[src/rtl/uart_rx_deframer.sv]
// UART receive deframer: start, 8 data bits LSB first, even parity, stop.
// Bit timing comes from clks_per_bit, latched when a start edge is detected.
module uart_rx_deframer (
  input  logic       clk,
  input  logic       rst,
  input  logic       rx_line,
  input  logic [9:0] clks_per_bit,
  output logic [7:0] data,
  output logic       valid,
  output logic       parity_err,
  output logic       frame_err,
  output logic       busy
);

  typedef enum logic [2:0] {
    IDLE,
    START,
    DATA,
    PARITY,
    STOP
  } state_e;

  state_e     state_q, state_d;
  logic       s1_q, s1_d;
  logic       s2_q, s2_d;
  logic       prev_q, prev_d;
  logic [9:0] cnt_q, cnt_d;
  logic [9:0] cpb_q, cpb_d;
  logic [2:0] bit_idx_q, bit_idx_d;
  logic [7:0] shift_q, shift_d;
  logic       par_bit_q, par_bit_d;
  logic [7:0] data_q, data_d;
  logic       valid_q, valid_d;
  logic       perr_q, perr_d;
  logic       ferr_q, ferr_d;

  logic [9:0] half;
  logic       bit_end;

  assign half    = cpb_q >> 1;
  assign bit_end = (cnt_q == cpb_q);

  always_comb begin
    // NOTE: every signal gets a default first, so no path can leave one
    // unassigned and infer a latch.
    state_d   = state_q;
    s1_d      = rx_line;
    s2_d      = s1_q;
    prev_d    = s2_q;
    cnt_d     = cnt_q + 10'd1;
    cpb_d     = cpb_q;
    bit_idx_d = bit_idx_q;
    shift_d   = shift_q;
    par_bit_d = par_bit_q;
    data_d    = data_q;
    valid_d   = 1'b0;
    perr_d    = perr_q;
    ferr_d    = ferr_q;

    unique case (state_q)
      IDLE: begin
        cnt_d = '0;
        // Requires a 1->0 transition so a line stuck low never re-triggers.
        if (!s2_q && prev_q) begin
          state_d = START;
          cpb_d   = clks_per_bit;
        end
      end
      START: begin
        if (cnt_q == half) begin
          cnt_d     = '0;
          bit_idx_d = '0;
          state_d   = s2_q ? IDLE : DATA;
        end
      end
      DATA: begin
        if (bit_end) begin
          cnt_d     = '0;
          shift_d   = {s2_q, shift_q[7:1]};
          bit_idx_d = bit_idx_q + 3'd1;
          if (bit_idx_q == 3'd7) state_d = PARITY;
        end
      end
      PARITY: begin
        if (bit_end) begin
          cnt_d     = '0;
          par_bit_d = s2_q;
          state_d   = STOP;
        end
      end
      STOP: begin
        if (bit_end) begin
          cnt_d   = '0;
          data_d  = shift_q;
          perr_d  = par_bit_q != (^shift_q);
          ferr_d  = ~s2_q;
          valid_d = 1'b1;
          state_d = IDLE;
        end
      end
      default: begin
        cnt_d   = '0;
        state_d = IDLE;
      end
    endcase
  end

  // NOTE: sequential state uses non-blocking assignments only, so every flop
  // samples the pre-edge value of its inputs regardless of statement order.
  always_ff @(posedge clk) begin
    if (!rst) begin
      state_q   <= IDLE;
      s1_q      <= 1'b1;
      s2_q      <= 1'b1;
      prev_q    <= 1'b1;
      cnt_q     <= '0;
      cpb_q     <= '0;
      bit_idx_q <= '0;
      shift_q   <= '0;
      par_bit_q <= 1'b0;
      data_q    <= '0;
      valid_q   <= 1'b0;
      perr_q    <= 1'b0;
      ferr_q    <= 1'b0;
    end else begin
      state_q   <= state_d;
      s1_q      <= s1_d;
      s2_q      <= s2_d;
      prev_q    <= prev_d;
      cnt_q     <= cnt_d;
      cpb_q     <= cpb_d;
      bit_idx_q <= bit_idx_d;
      shift_q   <= shift_d;
      par_bit_q <= par_bit_d;
      data_q    <= data_d;
      valid_q   <= valid_d;
      perr_q    <= perr_d;
      ferr_q    <= ferr_d;
    end
  end

  assign data       = data_q;
  assign valid      = valid_q;
  assign parity_err = perr_q;
  assign frame_err  = ferr_q;
  assign busy       = (state_q != IDLE);

endmodule
[config.mk]
export PLATFORM = asap7
export DESIGN_NAME = uart_rx_deframer
export DESIGN_NICKNAME = d
export VERILOG_FILES = /design/src/rtl/uart_rx_deframer.sv
export SDC_FILE = /design/constraint.sdc
export NUM_CORES = 1
export LEC_CHECK = 0
export BUFFER_PORTS_ARGS = -buffer_cell BUFx2_ASAP7_75t_R
export CAP_MARGIN = 40
export CORE_AREA = 1 1 6.9 12.8
export CORNER = TC
export DETAILED_ROUTE_END_ITERATION = 10
export DIE_AREA = 0 0 7.9 13.8
export GPL_TIMING_DRIVEN = 1
export PLACE_DENSITY = 0.77
export SLEW_MARGIN = 0
export SYNTH_ARGS = -nofsm -noshare
export SYNTH_HDL_FRONTEND = slang
export SYNTH_SLANG_ARGS = --single-unit
[constraint.sdc]
# times in ps, capacitances in fF
create_clock -name clk -period 290 [get_ports clk]
set_clock_uncertainty 15 [all_clocks]
set_input_delay 72.5 -clock clk [delete_from_list [all_inputs] [get_ports clk]]
set_output_delay 72.5 -clock clk [all_outputs]
set_load 0.5 [all_outputs]
Yosys cells after proc, flatten, opt, wreduce, memory -nomap -nowiden
Index checks and enable logic that the tools add are counted.

word-level totals
  logic and storage cells = 59
  bits in registers = 49
  input port bits = 13

cells by class
  eq/ne operators = 14
  bitwise operators = 1
  multiplexer cells = 15
  reductions and logical operators = 14
  add/subtract/negate cells = 2

operators by type and width
  operator                                       number
  2-to-1 mux 3 bit                               8
  2-to-1 mux 10 bit                              2
  one-hot mux 10 bit (2 select lines)            1
  one-hot mux 3 bit (5 select lines)             1
  inequality test 2 bit, second input constant   6
  adder 10 x 1 -> 10 bit, second input constant  1
  == test 10 bit                                 1
  == test 10 x 9 -> 1 bit                        1
  AND reduction 2 bit                            5
  parity 8 bit                                   1
  == test 3 x 2 -> 1 bit, second input constant  2
  == test 3 bit, second input constant           2
  one-hot mux 3 bit (2 select lines)             1
  AND reduction 6 bit                            1
  adder 3 x 1 -> 3 bit, second input constant    1
  == test 3 x 1 -> 1 bit, second input constant  1
  zero test 3 bit                                1
  AND reduction 3 bit                            1
  nonzero test 3 bit                             1
  OR reduction 3 bit                             1
  2-to-1 mux 2 bit                               1
  nonzero test 2 bit                             1
  logical AND 1 bit                              1
  zero test 1 bit                                1
  other kinds (3)                                3

Longest topological paths before layout
Gate-level depths: netlist (run 1).

  word-level depth = 4
  gate-level depth with buffers = 8
  mapped depth without buffers = 6

Worst setup path after synthesis (run 1)
No wires, ideal clock.

  path type = reg-to-reg
  from = register cnt_q[0]
  to = register par_bit_q
  stages on the path, launching flop included = 9
  period minus slack after synthesis = 318.7 ps
  library setup time = 20.1 ps
  required time = 254.9 ps
  setup slack = -28.7 ps
  arrival = 283.6 ps
  cells stage by stage = DFFHQNx1 > BUFx6f > XOR2x1 > OR4x1 > OR4x2 > BUFx6f > OR3x1 > NAND2x1 > OA211x2

between the ends
  longest elaborated chain between the ends = 2

ends and longest elaborated chain
  what                           RTL line  text
  from (decl)                    27        logic [9:0] cnt_q, cnt_d;
  from (signal assigned)         130       cnt_q <= cnt_d;
  == test 10 bit                 41        assign bit_end = (cnt_q == cpb_q);
  AND reduction 2 bit (no line)  -
  to (signal assigned)           134       par_bit_q <= par_bit_d;
  to (decl)                      31        logic par_bit_q, par_bit_d;

Every way passes these cells.
A chain may end at the register's enable or synchronous reset.

Worst setup path after layout (run 1)
  from = register cpb_q[6]
  to = register par_bit_q

between the ends
  longest elaborated chain between the ends = 2

ends and longest elaborated chain
  what                           RTL line  text
  from (decl)                    28        logic [9:0] cpb_q, cpb_d;
  from (signal assigned)         131       cpb_q <= cpb_d;
  == test 10 bit                 41
  AND reduction 2 bit (no line)  -

Every way passes these cells.

==> metrics.log, run 1 <==
INFO  metric status = finished with violations
INFO  metric failed_checks = negative setup slack
INFO  metric grt_start_max_net_pins = 32
INFO  metric fmax = 3185 MHz
INFO  metric min-delay-path-class = in2reg
INFO  metric grt_setup_unrepaired = yes
INFO  metric num_vias = 2454
INFO  metric proportion_of_layout_cells_with_a_drive_suffix_above_1 = 48.92%
INFO  metric cts.root.buffer_cell = BUFx4
INFO  metric arrival = 348 ps
INFO  metric post-synth-top-area-fraction = 41.06%
INFO  metric clk_transition_reported_paths = 29 ps
INFO  metric antennaDiodeCount = 0
INFO  metric max_cap_viol_count = 0
INFO  metric synthSimpleGateAreaFrac = 20.99%
INFO  metric drc_errors = 0
INFO  metric route.detailed.vias_per_inst = 5.971
INFO  metric worst-slew-pin-transition = 47.34 ps
INFO  metric syn_to_final_growth = 25.89%
INFO  metric first_global_vias = 2389
INFO  metric endpoint_kind = flip-flop
INFO  metric core_area = 67.71 µm²
INFO  metric cts-hold-fix-buffers = 0
INFO  metric postSynthRegisterBits = 49
INFO  metric ys_dominant_reg_cell = DFFHQNx1
INFO  metric post_synth_instance_area = 34.80 µm²
INFO  metric worst_ir_drop_vdd = 0.009438 V
INFO  metric worst_skew_pair.late_latency = 60 ps
INFO  metric worstSetupPathType = reg2reg
INFO  metric detail_route.iter0.violations = 62
INFO  metric cts_made_buffers = 5
INFO  metric place_congestion = 0.5273
INFO  metric pre_cts_ws = -23.24 ps
INFO  metric die_x = 7.900 µm
INFO  metric timing.critical_path.fanout_max = 6
INFO  metric synth_compound_gate_area_share = 18.06%
INFO  metric finish.cell_count_without_fillers = 411
INFO  metric finalInstanceArea = 43.81 µm²
INFO  metric postSynth.asyncResetShare = 0%
INFO  metric worstSetupStartpointType = flip-flop
INFO  metric finalWirelength = 624 µm
INFO  metric design.portCount = 25
INFO  metric drt-wirelength-per-cell = 1.518 µm
INFO  metric crit_path_cell_trace = XOR2x2 > OR4x1 > OR4x2 > BUFx3 > OR3x1 > NAND2x1 > OA211x2
INFO  metric whs = 17.14 ps
INFO  metric standard_cell_area_after_detailed_placement = 41.83 µm²
INFO  metric global_route.overflow_total = 0
INFO  metric die-height = 13.80 µm
INFO  metric yosys_warnings = 1
INFO  metric netlist_instances = 259
INFO  metric synthesis.nets = 272
INFO  metric synth_xor_area_share = 11.56%
INFO  metric design.die.area = 109.0 µm²
INFO  metric synth-adder-area-share = 0%
INFO  metric synthTopCellsByCount = DFFHQNx1 (49), INVx1 (37), OA211x2 (33), OR3x1 (26), NAND2x1 (22)
INFO  metric total_leakage_power = 46.15 nW
INFO  metric timing.slew.headroom = 85.21%
INFO  metric setup_total_negative_slack = -472.3 ps
INFO  metric post-dp-hpwl = 477.2 µm
INFO  metric m3RoutedLength = 382 µm
INFO  metric fin_ws = -23.99 ps
INFO  metric initial_core_utilization = 51.40%
INFO  metric synth_top_area_cell = DFFHQNx1
INFO  metric finalCritPeriodShare = 108.3%
INFO  metric netlist_top_cells_area = DFFHQNx1 (41%), OA211x2 (11%), OR3x1 (6.5%)
INFO  metric wl_m2 = 186 µm
INFO  metric cts-htree-levels = 2
INFO  metric finish.net_count = 337
INFO  metric power-per-cell-area = 11830 mW/mm²
INFO  metric synth_cell_type_count = 27
INFO  metric dominant_combinational_cell_family_by_area_after_synthesis = simple AND/OR/NAND/NOR gates
INFO  metric clock-sinks = 49
INFO  metric rows = 43
INFO  metric finalHoldViolations = 0
INFO  metric placedCellCount = 396
INFO  metric finalMaxSlewViolations = 0
INFO  metric finalCoreUtilization = 64.71%
INFO  metric fillCellCount = 359
INFO  metric grtUsageTotal = 7.501%
INFO  metric post-synth-top-count-cell = DFFHQNx1
INFO  metric grt_first_pass_wirelength = 1.020 mm
INFO  metric cts_tree = built
INFO  metric drt_first_pass_iters = 4
INFO  metric critical_path.slowest_cell = DFFHQNx1
INFO  metric timing.critical_path.slowest_cell_delay = 62 ps
INFO  metric period_needed = 314.0 ps
INFO  metric route.m4.wl = 34 µm
INFO  metric cts_buffer_depth = 2
INFO  metric placement.io_buffers = 24
INFO  metric crit_required = 324 ps
INFO  metric timing.final.setup_violations = 36
INFO  metric total_power = 0.5184 mW
INFO  metric avgSynthCellArea = 0.1344 µm²
INFO  metric synth-seq-area-share = 41.06%
INFO  metric ant_nets = 0
## critical path, delay by kind of cell (launching register included)
family                 cells  cell delay (ps)
flip-flops                 1               62
AO/OA/AOI/OAI              1               27
XOR/XNOR                   1               30
AND/OR/NAND/NOR            4              139
buffers and inverters      1               29
## registers in the layout (all words and copies together), names as in the netlist
name        count
bit_idx_q       3
data            8
state_q         3
cnt_q          10
prev_d          1
frame_err       1
cpb_q          10
shift_q         8
parity_err      1
prev_q          1
par_bit_q       1
s1_q            1
valid           1
## per-layer routing
metal  GRT usage, %  part of all wire (%)  up-vias
M7                0                     0        -
M2            11.84                    30     1354
M1                -                     -     1004
M6                0                     0        0
M5            2.649                   3.4        0
M3            18.83                    61       75
M4            2.250                   5.4       21
## layout make-up
type	count	area (µm²)	area share, %
Multi-Input combinational cell	160	18.01	41.10
Sequential cell	49	14.29	32.61
Timing Repair Buffer	71	6.269	14.31
Tap cell	86	2.508	5.724
Inverter	37	1.618	3.694
Clock buffer	6	0.9477	2.163
Clock inverter	2	0.1750	0.3993
## path summary, 6_finish.rpt
kind             from   endpoint  slack (ps)  cells past startpoint
min reg2reg      s1_q     prev_d          31                      1
max          cpb_q[6]  par_bit_q         -24                      7
max reg2reg  cpb_q[6]  par_bit_q         -24                      7
min           rx_line       s1_q          17                      2
## repair_timing
item                       in CTS  in global routing
setup endpoints to repair      37                 36
resized for setup               2                  2
pin swaps                      19                 21
setup buffers                   5                  2
cloned                          1                  0
## cell usage in the layout, fill, tap and decap left out, types with 5 or more instances in the layout
master and instances:
DFFHQNx1 49, BUFx3 42, INVx1 37, OA211x2 33, OR3x1 26, BUFx2 24
NAND2x1 22, XOR2x2 14, AND3x1 12, XNOR2x2 10, OA21x2 7, BUFx4 5
## cell families (layout without fill, tap and decap cells)
group                     count (synthesis)  in the layout
xor gates and xnor gates                 25             25
buffers and inverters                    51            116
and+or+nand+nor                          81             81
AOI/OAI and AO/OA                        53             54
DFF                                      49             49
## power by group
group          internal, mW  switching [mW]  leakage, nW
Combinational        0.0890          0.0703         33.9
Clock                0.0693          0.0696         1.52
Sequential            0.213         0.00665         10.8
Total                 0.372           0.147         46.2
No activity file was read; power rests on OpenSTA's default activity.
==> run 2, diff against run 1 <==
--- a/config.mk
+++ b/config.mk
@@ -5,14 +5,16 @@
 export SDC_FILE = /design/constraint.sdc
 export NUM_CORES = 1
 export LEC_CHECK = 0
+export ABC_AREA = 1
 export BUFFER_PORTS_ARGS = -buffer_cell BUFx2_ASAP7_75t_R
 export CAP_MARGIN = 40
-export CORE_AREA = 1 1 6.9 12.8
+export CORE_AREA = 1 1 10.6 9.8
 export CORNER = TC
 export DETAILED_ROUTE_END_ITERATION = 10
-export DIE_AREA = 0 0 7.9 13.8
+export DIE_AREA = 0 0 11.6 10.8
 export GPL_TIMING_DRIVEN = 1
-export PLACE_DENSITY = 0.77
+export PLACE_DENSITY = 0.78
+export SETUP_SLACK_MARGIN = 10.0
 export SLEW_MARGIN = 0
 export SYNTH_ARGS = -nofsm -noshare
 export SYNTH_HDL_FRONTEND = slang
==> run 2 against run 1 <==
  * Hold slack got worse by 6.3 ps
  * Maximum frequency rose by 5.8%
  * Highest routed layer unchanged
  * Critical path depth rose by 2
  * Clock power rose by 19%
  * The flow still finishes with violations (negative setup slack)
  * Critical path type unchanged
  * Total power rose by 86%
  * Critical endpoint is now state_q[1]
  * Sequential cell count did not move
==> metrics.log, run 2 <==
INFO  metric fmax = 3369 MHz
INFO  metric placedCellCount = 419
INFO  metric cts_buffer_depth = 2
INFO  metric endpoint_kind = flip-flop
INFO  metric largestRegisters = cnt_q: 10 flops, cpb_q: 10 flops
INFO  metric timing.final.setup_violations = 18
INFO  metric timing.slew.headroom = 76.73%
INFO  metric core_area = 82.58 µm²
INFO  metric cts.root.buffer_cell = BUFx2
INFO  metric worstSetupStartpointType = flip-flop
INFO  metric crit_required = 324 ps
INFO  metric first_global_vias = 2723
INFO  metric critical_path.slowest_cell = DFFHQNx1
INFO  metric failed_checks = negative setup slack
INFO  metric worst-slew-pin-transition = 74.46 ps
INFO  metric post-synth-top-count-cell = DFFHQNx1
INFO  metric finalInstanceArea = 53.49 µm²
INFO  metric drt-wirelength-per-cell = 1.767 µm
INFO  metric detail_route.iter0.violations = 72
INFO  metric r2r_slack = -7 ps
INFO  metric fin_ws = -6.791 ps
INFO  metric yosys_warnings = 1
INFO  metric postSynth.asyncResetShare = 0%
INFO  metric worst_ir_drop_vdd = 0.005438 V
INFO  metric drc_errors = 0
INFO  metric clock-sinks = 49
INFO  metric finish.net_count = 411
INFO  metric max_cap_viol_count = 0
INFO  metric min-delay-path-class = in2reg
INFO  metric mostFrequentLayoutCell = BUFx3
INFO  metric synth_top_area_cell = DFFHQNx1
INFO  metric num_vias = 2885
INFO  metric period_needed = 296.8 ps
INFO  metric global_route.overflow_total = 0
INFO  metric cts_tree = built
INFO  metric worst_skew_pair.late_latency = 62 ps
INFO  metric worstSetupPathType = reg2reg
INFO  metric arrival = 331 ps
INFO  metric timing.hold.worst.start = rx_line
INFO  metric rows = 32
INFO  metric initial_core_utilization = 52.33%
INFO  metric netlist_top_cells_area = DFFHQNx1 (33%), XOR2x2 (8.9%), AOI21x1 (7.3%)
INFO  metric grt_first_pass_wirelength = 1.292 mm
INFO  metric power-per-cell-area = 18020 mW/mm²
INFO  metric synthesis.nets = 327
INFO  metric critical_path_depth = 9
INFO  metric finalCoreUtilization = 64.78%
INFO  metric r2r_end = state_q[1]
INFO  metric die-height = 10.80 µm
INFO  metric design.die.area = 125.3 µm²
INFO  metric worst_r2r_path_depth = 9
INFO  metric placement.io_buffers = 24
INFO  metric crit_family = flip-flops
INFO  metric ant_nets = 0
INFO  metric fillCellCount = 361
INFO  metric netlist_instances = 314
INFO  metric proportion_of_layout_cells_with_a_drive_suffix_above_1 = 48.87%
INFO  metric place_congestion = 0.5237
INFO  metric grt_setup_unrepaired = yes
INFO  metric drt_first_pass_iters = 3
INFO  metric route.detailed.vias_per_inst = 6.231
INFO  metric grtUsageTotal = 8.052%
INFO  metric status = finished with violations
INFO  metric post-dp-hpwl = 516.8 µm
INFO  metric synth-seq-area-share = 33.06%
INFO  metric setup_total_negative_slack = -33.89 ps
INFO  metric crit_path_cell_trace = XOR2x2 > NOR2x2 > NAND3x2 > BUFx3 > OAI21x1 > BUFx3 > NAND3x2 > OAI21x1 > NOR2x2
INFO  metric antennaDiodeCount = 0
INFO  metric die_x = 11.60 µm
INFO  metric finalWirelength = 818 µm
INFO  metric most-common-layout-cells = BUFx3 (59), DFFHQNx1 (49), INVx1 (38), BUFx2 (28), AOI21x1 (27)
INFO  metric finalHoldViolations = 0
INFO  metric finish.cell_count_without_fillers = 463
INFO  metric standard_cell_area_after_detailed_placement = 47.78 µm²
INFO  metric worst_r2r_startpoint = cnt_q[3]
INFO  metric design.portCount = 25
INFO  metric finalCritPeriodShare = 102.3%
INFO  metric cts-htree-levels = 2
INFO  metric synth_cell_type_count = 38
INFO  metric cts-hold-fix-buffers = 0
INFO  metric post_synth_instance_area = 43.22 µm²
INFO  metric clk_transition_reported_paths = 50 ps
INFO  metric synthTopCellsByCount = DFFHQNx1 (49), INVx1 (40), AOI21x1 (27), XOR2x2 (24), AO21x1 (22)
INFO  metric grt_start_max_net_pins = 26
INFO  metric finalMaxSlewViolations = 0
INFO  metric syn_to_final_growth = 23.79%
INFO  metric total_leakage_power = 55.30 nW
INFO  metric postSynthRegisterBits = 49
INFO  metric ys_dominant_reg_cell = DFFHQNx1
INFO  metric hold_path_depth = 2
INFO  metric cts_made_buffers = 5
INFO  metric avgSynthCellArea = 0.1376 µm²
INFO  metric total_power = 0.9639 mW
INFO  metric post-synth-top-area-fraction = 33.06%
INFO  metric timing.critical_path.slowest_cell_delay = 78 ps
INFO  metric timing.critical_path.fanout_max = 4
INFO  metric min_delay_worst_endpoint = s1_q
INFO  metric timing.critical_path.buf_inv = 2
[run 2: layout make-up]
class / instances / area [µm²] / share of cell area [%]
multi-input cells: 208 / 25.79 / 48.21
flip-flops and latches: 49 / 14.29 / 26.71
repair buffers: 88 / 7.713 / 14.42
inverters: 44 / 2.114 / 3.952
well taps: 64 / 1.866 / 3.489
clock buffers: 7 / 1.239 / 2.317
clock inverters: 1 / 0.3499 / 0.6541
repair inverters: 2 / 0.1312 / 0.2453
[run 2: power breakdown]
group,internal (mW),leakage [nW],switching (mW),total [mW]
combinational,0.253,42.5,0.256,0.509
sequential,0.258,10.8,0.0323,0.290
clock,0.0893,1.95,0.0755,0.165
total,0.600,55.3,0.364,0.964
[run 2: stage by stage]
| step | hold slack, ps | worst slack (ps) |
|---|---|---|
| after floorplan | 30.68 | 12.64 |
| after global placement | 30.88 | -2.143 |
| after detailed placement | 31.86 | -8.128 |
| after CTS | 11.64 | -1.156 |
| after global routing | 8.217 | -9.876 |
| final | 10.83 | -6.791 |
[run 2: repair_timing]
action	CTS	global route
setup endpoints to repair	33	36
cloned	1	2
setup buffers	26	7
gates resized for setup	18	4
pin swaps	11	16
[run 2: worst max-delay path by stage]
| stage | start | end | slack [ps] |
|---|---|---|---|
| finish | cnt_q[3] | state_q[1] | -7 |
| global route | cpb_q[8] | state_q[2] | -10 |
| CTS | cpb_q[8] | state_q[2] | -1 |
| detailed placement | cnt_q[6] | frame_err | -8 |
| global placement | cnt_q[6] | frame_err | -2 |
| floorplan | cnt_q[4] | cnt_q[8] | 13 |
[run 2: cell families after synthesis]
group / share of synthesized area (%)
xor+xnor: 17.27
buf+inv: 9.042
simple gates: 22.57
flops: 33.06
compound gates: 18.05
[run 2: routing by layer]
metal | up-vias | wire length [µm] | GRT usage [%] | part of all wire [%]
M3 | 135 | 429 | 17.71 | 52
M4 | 18 | 57 | 1.783 | 7.0
M6 | 0 | 0 | 0 | 0
M2 | 1580 | 314 | 17.60 | 38
M7 | - | 0 | 0 | 0
M1 | 1152 | - | - | -
M5 | 0 | 17 | 1.712 | 2.1
==> run 3, diff against run 2 <==
--- a/config.mk
+++ b/config.mk
@@ -13,7 +13,7 @@
 export DETAILED_ROUTE_END_ITERATION = 10
 export DIE_AREA = 0 0 11.6 10.8
 export GPL_TIMING_DRIVEN = 1
-export PLACE_DENSITY = 0.78
+export PLACE_DENSITY = 0.74
 export SETUP_SLACK_MARGIN = 10.0
 export SLEW_MARGIN = 0
 export SYNTH_ARGS = -nofsm -noshare
==> run 3 against run 2 <==
  * The run now ends clean
  * Highest routed layer unchanged
  * Cell count decreased by 3.0%
  * Hold slack improved by 4.0 ps
  * Critical path type is now reg2out
  * Sequential cell count unchanged
  * Via count decreased by 7.1%
  * Critical path depth decreased by 5
==> metrics.log, run 3 (synthesis results as in run 2) <==
INFO  metric grt_start_max_net_pins = 26
INFO  metric worst_skew_pair.late_latency = 58 ps
INFO  metric cts_tree = built
INFO  metric worst_r2r_startpoint = cnt_q[0]
INFO  metric cp_common_cell = BUFx3
INFO  metric cts_made_buffers = 5
INFO  metric core_area = 82.58 µm²
INFO  metric worstSetupPathType = reg2out
INFO  metric hold_path_depth = 2
INFO  metric route.detailed.vias_per_inst = 5.971
INFO  metric r2r_end = cnt_q[8]
INFO  metric first_global_vias = 2590
INFO  metric power-per-cell-area = 17380 mW/mm²
INFO  metric finalWirelength = 698 µm
INFO  metric endpoint_kind = primary output
INFO  metric post-dp-hpwl = 523.2 µm
INFO  metric drc_errors = 0
INFO  metric initial_core_utilization = 52.33%
INFO  metric standard_cell_area_after_detailed_placement = 47.75 µm²
INFO  metric timing.critical_path.fanout_max = 2
INFO  metric rows = 32
INFO  metric p_int = 0.5509 mW
INFO  metric timing.hold.worst.start = rx_line
INFO  metric power.clock.fraction = 11.8%
INFO  metric share_seq_of_total_power = 32.5%
INFO  metric largestRegisters = cnt_q: 10 flops, cpb_q: 10 flops
INFO  metric total_leakage_power = 51.78 nW
INFO  metric finish.cell_count_without_fillers = 449
INFO  metric fin_ws = 3.982 ps
INFO  metric placedCellCount = 418
INFO  metric detail_route.iter0.violations = 48
INFO  metric cts-htree-levels = 2
INFO  metric sw_frac_of_total = 38.11%
INFO  metric timing.final.setup_violations = 0
INFO  metric cts.root.buffer_cell = BUFx2
INFO  metric min-delay-path-class = in2reg
INFO  metric critical_path.slowest_cell = DFFHQNx1
INFO  metric die-height = 10.80 µm
INFO  metric timing.critical_path.slowest_cell_delay = 62 ps
INFO  metric wl_m2 = 290 µm
INFO  metric worstSetupStartpointType = flip-flop
INFO  metric crit_required = 203 ps
INFO  metric m3RoutedLength = 353 µm
INFO  metric proportion_of_layout_cells_with_a_drive_suffix_above_1 = 46.23%
INFO  metric finalInstanceArea = 51.23 µm²
INFO  metric ant_nets = 0
INFO  metric worst_r2r_path_depth = 9
INFO  metric finalHoldViolations = 0
INFO  metric antennaDiodeCount = 0
INFO  metric global_route.overflow_total = 0
INFO  metric worst-slew-pin-transition = 81.55 ps
INFO  metric arrival = 199 ps
INFO  metric clock-sinks = 49
INFO  metric placement.io_buffers = 24
INFO  metric max_cap_viol_count = 0
INFO  metric mostFrequentLayoutCell = DFFHQNx1
INFO  metric syn_to_final_growth = 18.56%
INFO  metric finalCritPeriodShare = 98.63%
INFO  metric fmax = 3496 MHz
INFO  metric status = completed
INFO  metric comb_power_share = 55.7%
INFO  metric worst_ir_drop_vdd = 0.004502 V
INFO  metric drt_first_pass_iters = 3
INFO  metric period_needed = 286.0 ps
INFO  metric pre_cts_ws = 3.413 ps
INFO  metric r2r_slack = 5 ps
INFO  metric min_delay_worst_endpoint = s1_q
INFO  metric drt-wirelength-per-cell = 1.555 µm
INFO  metric design.portCount = 25
INFO  metric grt_setup_unrepaired = yes
INFO  metric crit_path_cell_trace = BUFx3 > AND3x4 > INVx3 > BUFx3
INFO  metric clk_transition_reported_paths = 46 ps
INFO  metric finalCoreUtilization = 62.04%
INFO  metric grtUsageTotal = 7.305%
INFO  metric route.m4.wl = 35 µm
INFO  metric die_x = 11.60 µm
INFO  metric finish.net_count = 397
INFO  metric place_congestion = 0.5109
INFO  metric timing.slew.headroom = 74.52%
INFO  metric net_switching_power = 0.3392 mW
INFO  metric design.die.area = 125.3 µm²
INFO  metric num_vias = 2681
INFO  metric most-common-layout-cells = DFFHQNx1 (49), BUFx3 (45), INVx1 (39), BUFx2 (29), AOI21x1 (27)
INFO  metric grt_first_pass_wirelength = 1.175 mm
INFO  metric finalMaxSlewViolations = 0
INFO  metric cts_buffer_depth = 2
run 3: cell types whose count changed in the layout (fill, tap and decap cells not counted), moves of 2 or more:
cell	delta
BUFx24	-2
BUFx3	-14
BUFx6f	+3
INVx4	-2
NAND2x2	-2
NAND3x1	+2
NAND3x2	-2
run 3: power by group through the flow:
stage                     logic [mW]  registers, mW  clock network (mW)
after floorplan                0.352          0.301                   0
after global placement         0.416          0.303                   0
after detailed placement       0.419          0.304                   0
after CTS                      0.491          0.290               0.106
after global routing           0.517          0.292               0.111
final                          0.496          0.289               0.105
run 3: what timing repair did:
action | 4_1_cts | 5_1_grt
setup buffers | 19 | 3
cloned | 1 | 0
endpoints found under the setup margin | 30 | 35
gates resized for setup | 15 | 1
pin swaps | 15 | 13
hold buffers | 0 | 0
run 3: critical path: cells and delay by family, from the launching register on:
family	cells	cell delay, ps
buf+inv	3	49
simple gates	1	28
flops	1	62
run 3: layout make-up:
| type | instances | area (µm²) |
|---|---|---|
| Timing Repair Buffer | 77 | 6.926 |
| Clock buffer | 7 | 0.6415 |
| Multi-Input combinational cell | 207 | 25.34 |
| Inverter | 44 | 2.056 |
| Fill cell | 402 | 31.35 |
| Clock inverter | 1 | 0.1166 |
| Tap cell | 64 | 1.866 |
| Sequential cell | 49 | 14.29 |
run 3: metal layers:
| layer | track usage, % | part of all wire (%) | vias up |
|---|---|---|---|
| M3 | 15.75 | 51 | 75 |
| M5 | 1.609 | 2.7 | 0 |
| M7 | 0 | 0 | - |
| M6 | 0 | 0 | 0 |
| M4 | 1.910 | 5.0 | 21 |
| M2 | 16.04 | 42 | 1461 |
| M1 | - | - | 1124 |
run 3: stage by stage:
stage               power, mW  setup TNS (ps)  hold slack [ps]
global route           0.9204          -63.84            11.86
floorplan              0.6530               0            30.68
detailed placement     0.7226               0            32.19
CTS                    0.8873               0            14.05
global placement       0.7193               0            30.93
finish                 0.8902               0            14.80
run 3: how the worst max path moves through the flow:
stage / from / end / cells past startpoint
floorplan: cnt_q[4] / cnt_q[8] / 9
global placement: cpb_q[4] / shift_q[3] / 9
detailed placement: cpb_q[4] / shift_q[5] / 9
CTS: state_q[0] / busy / 4
global route: cnt_q[0] / state_q[2] / 10
finish: state_q[2] / busy / 4
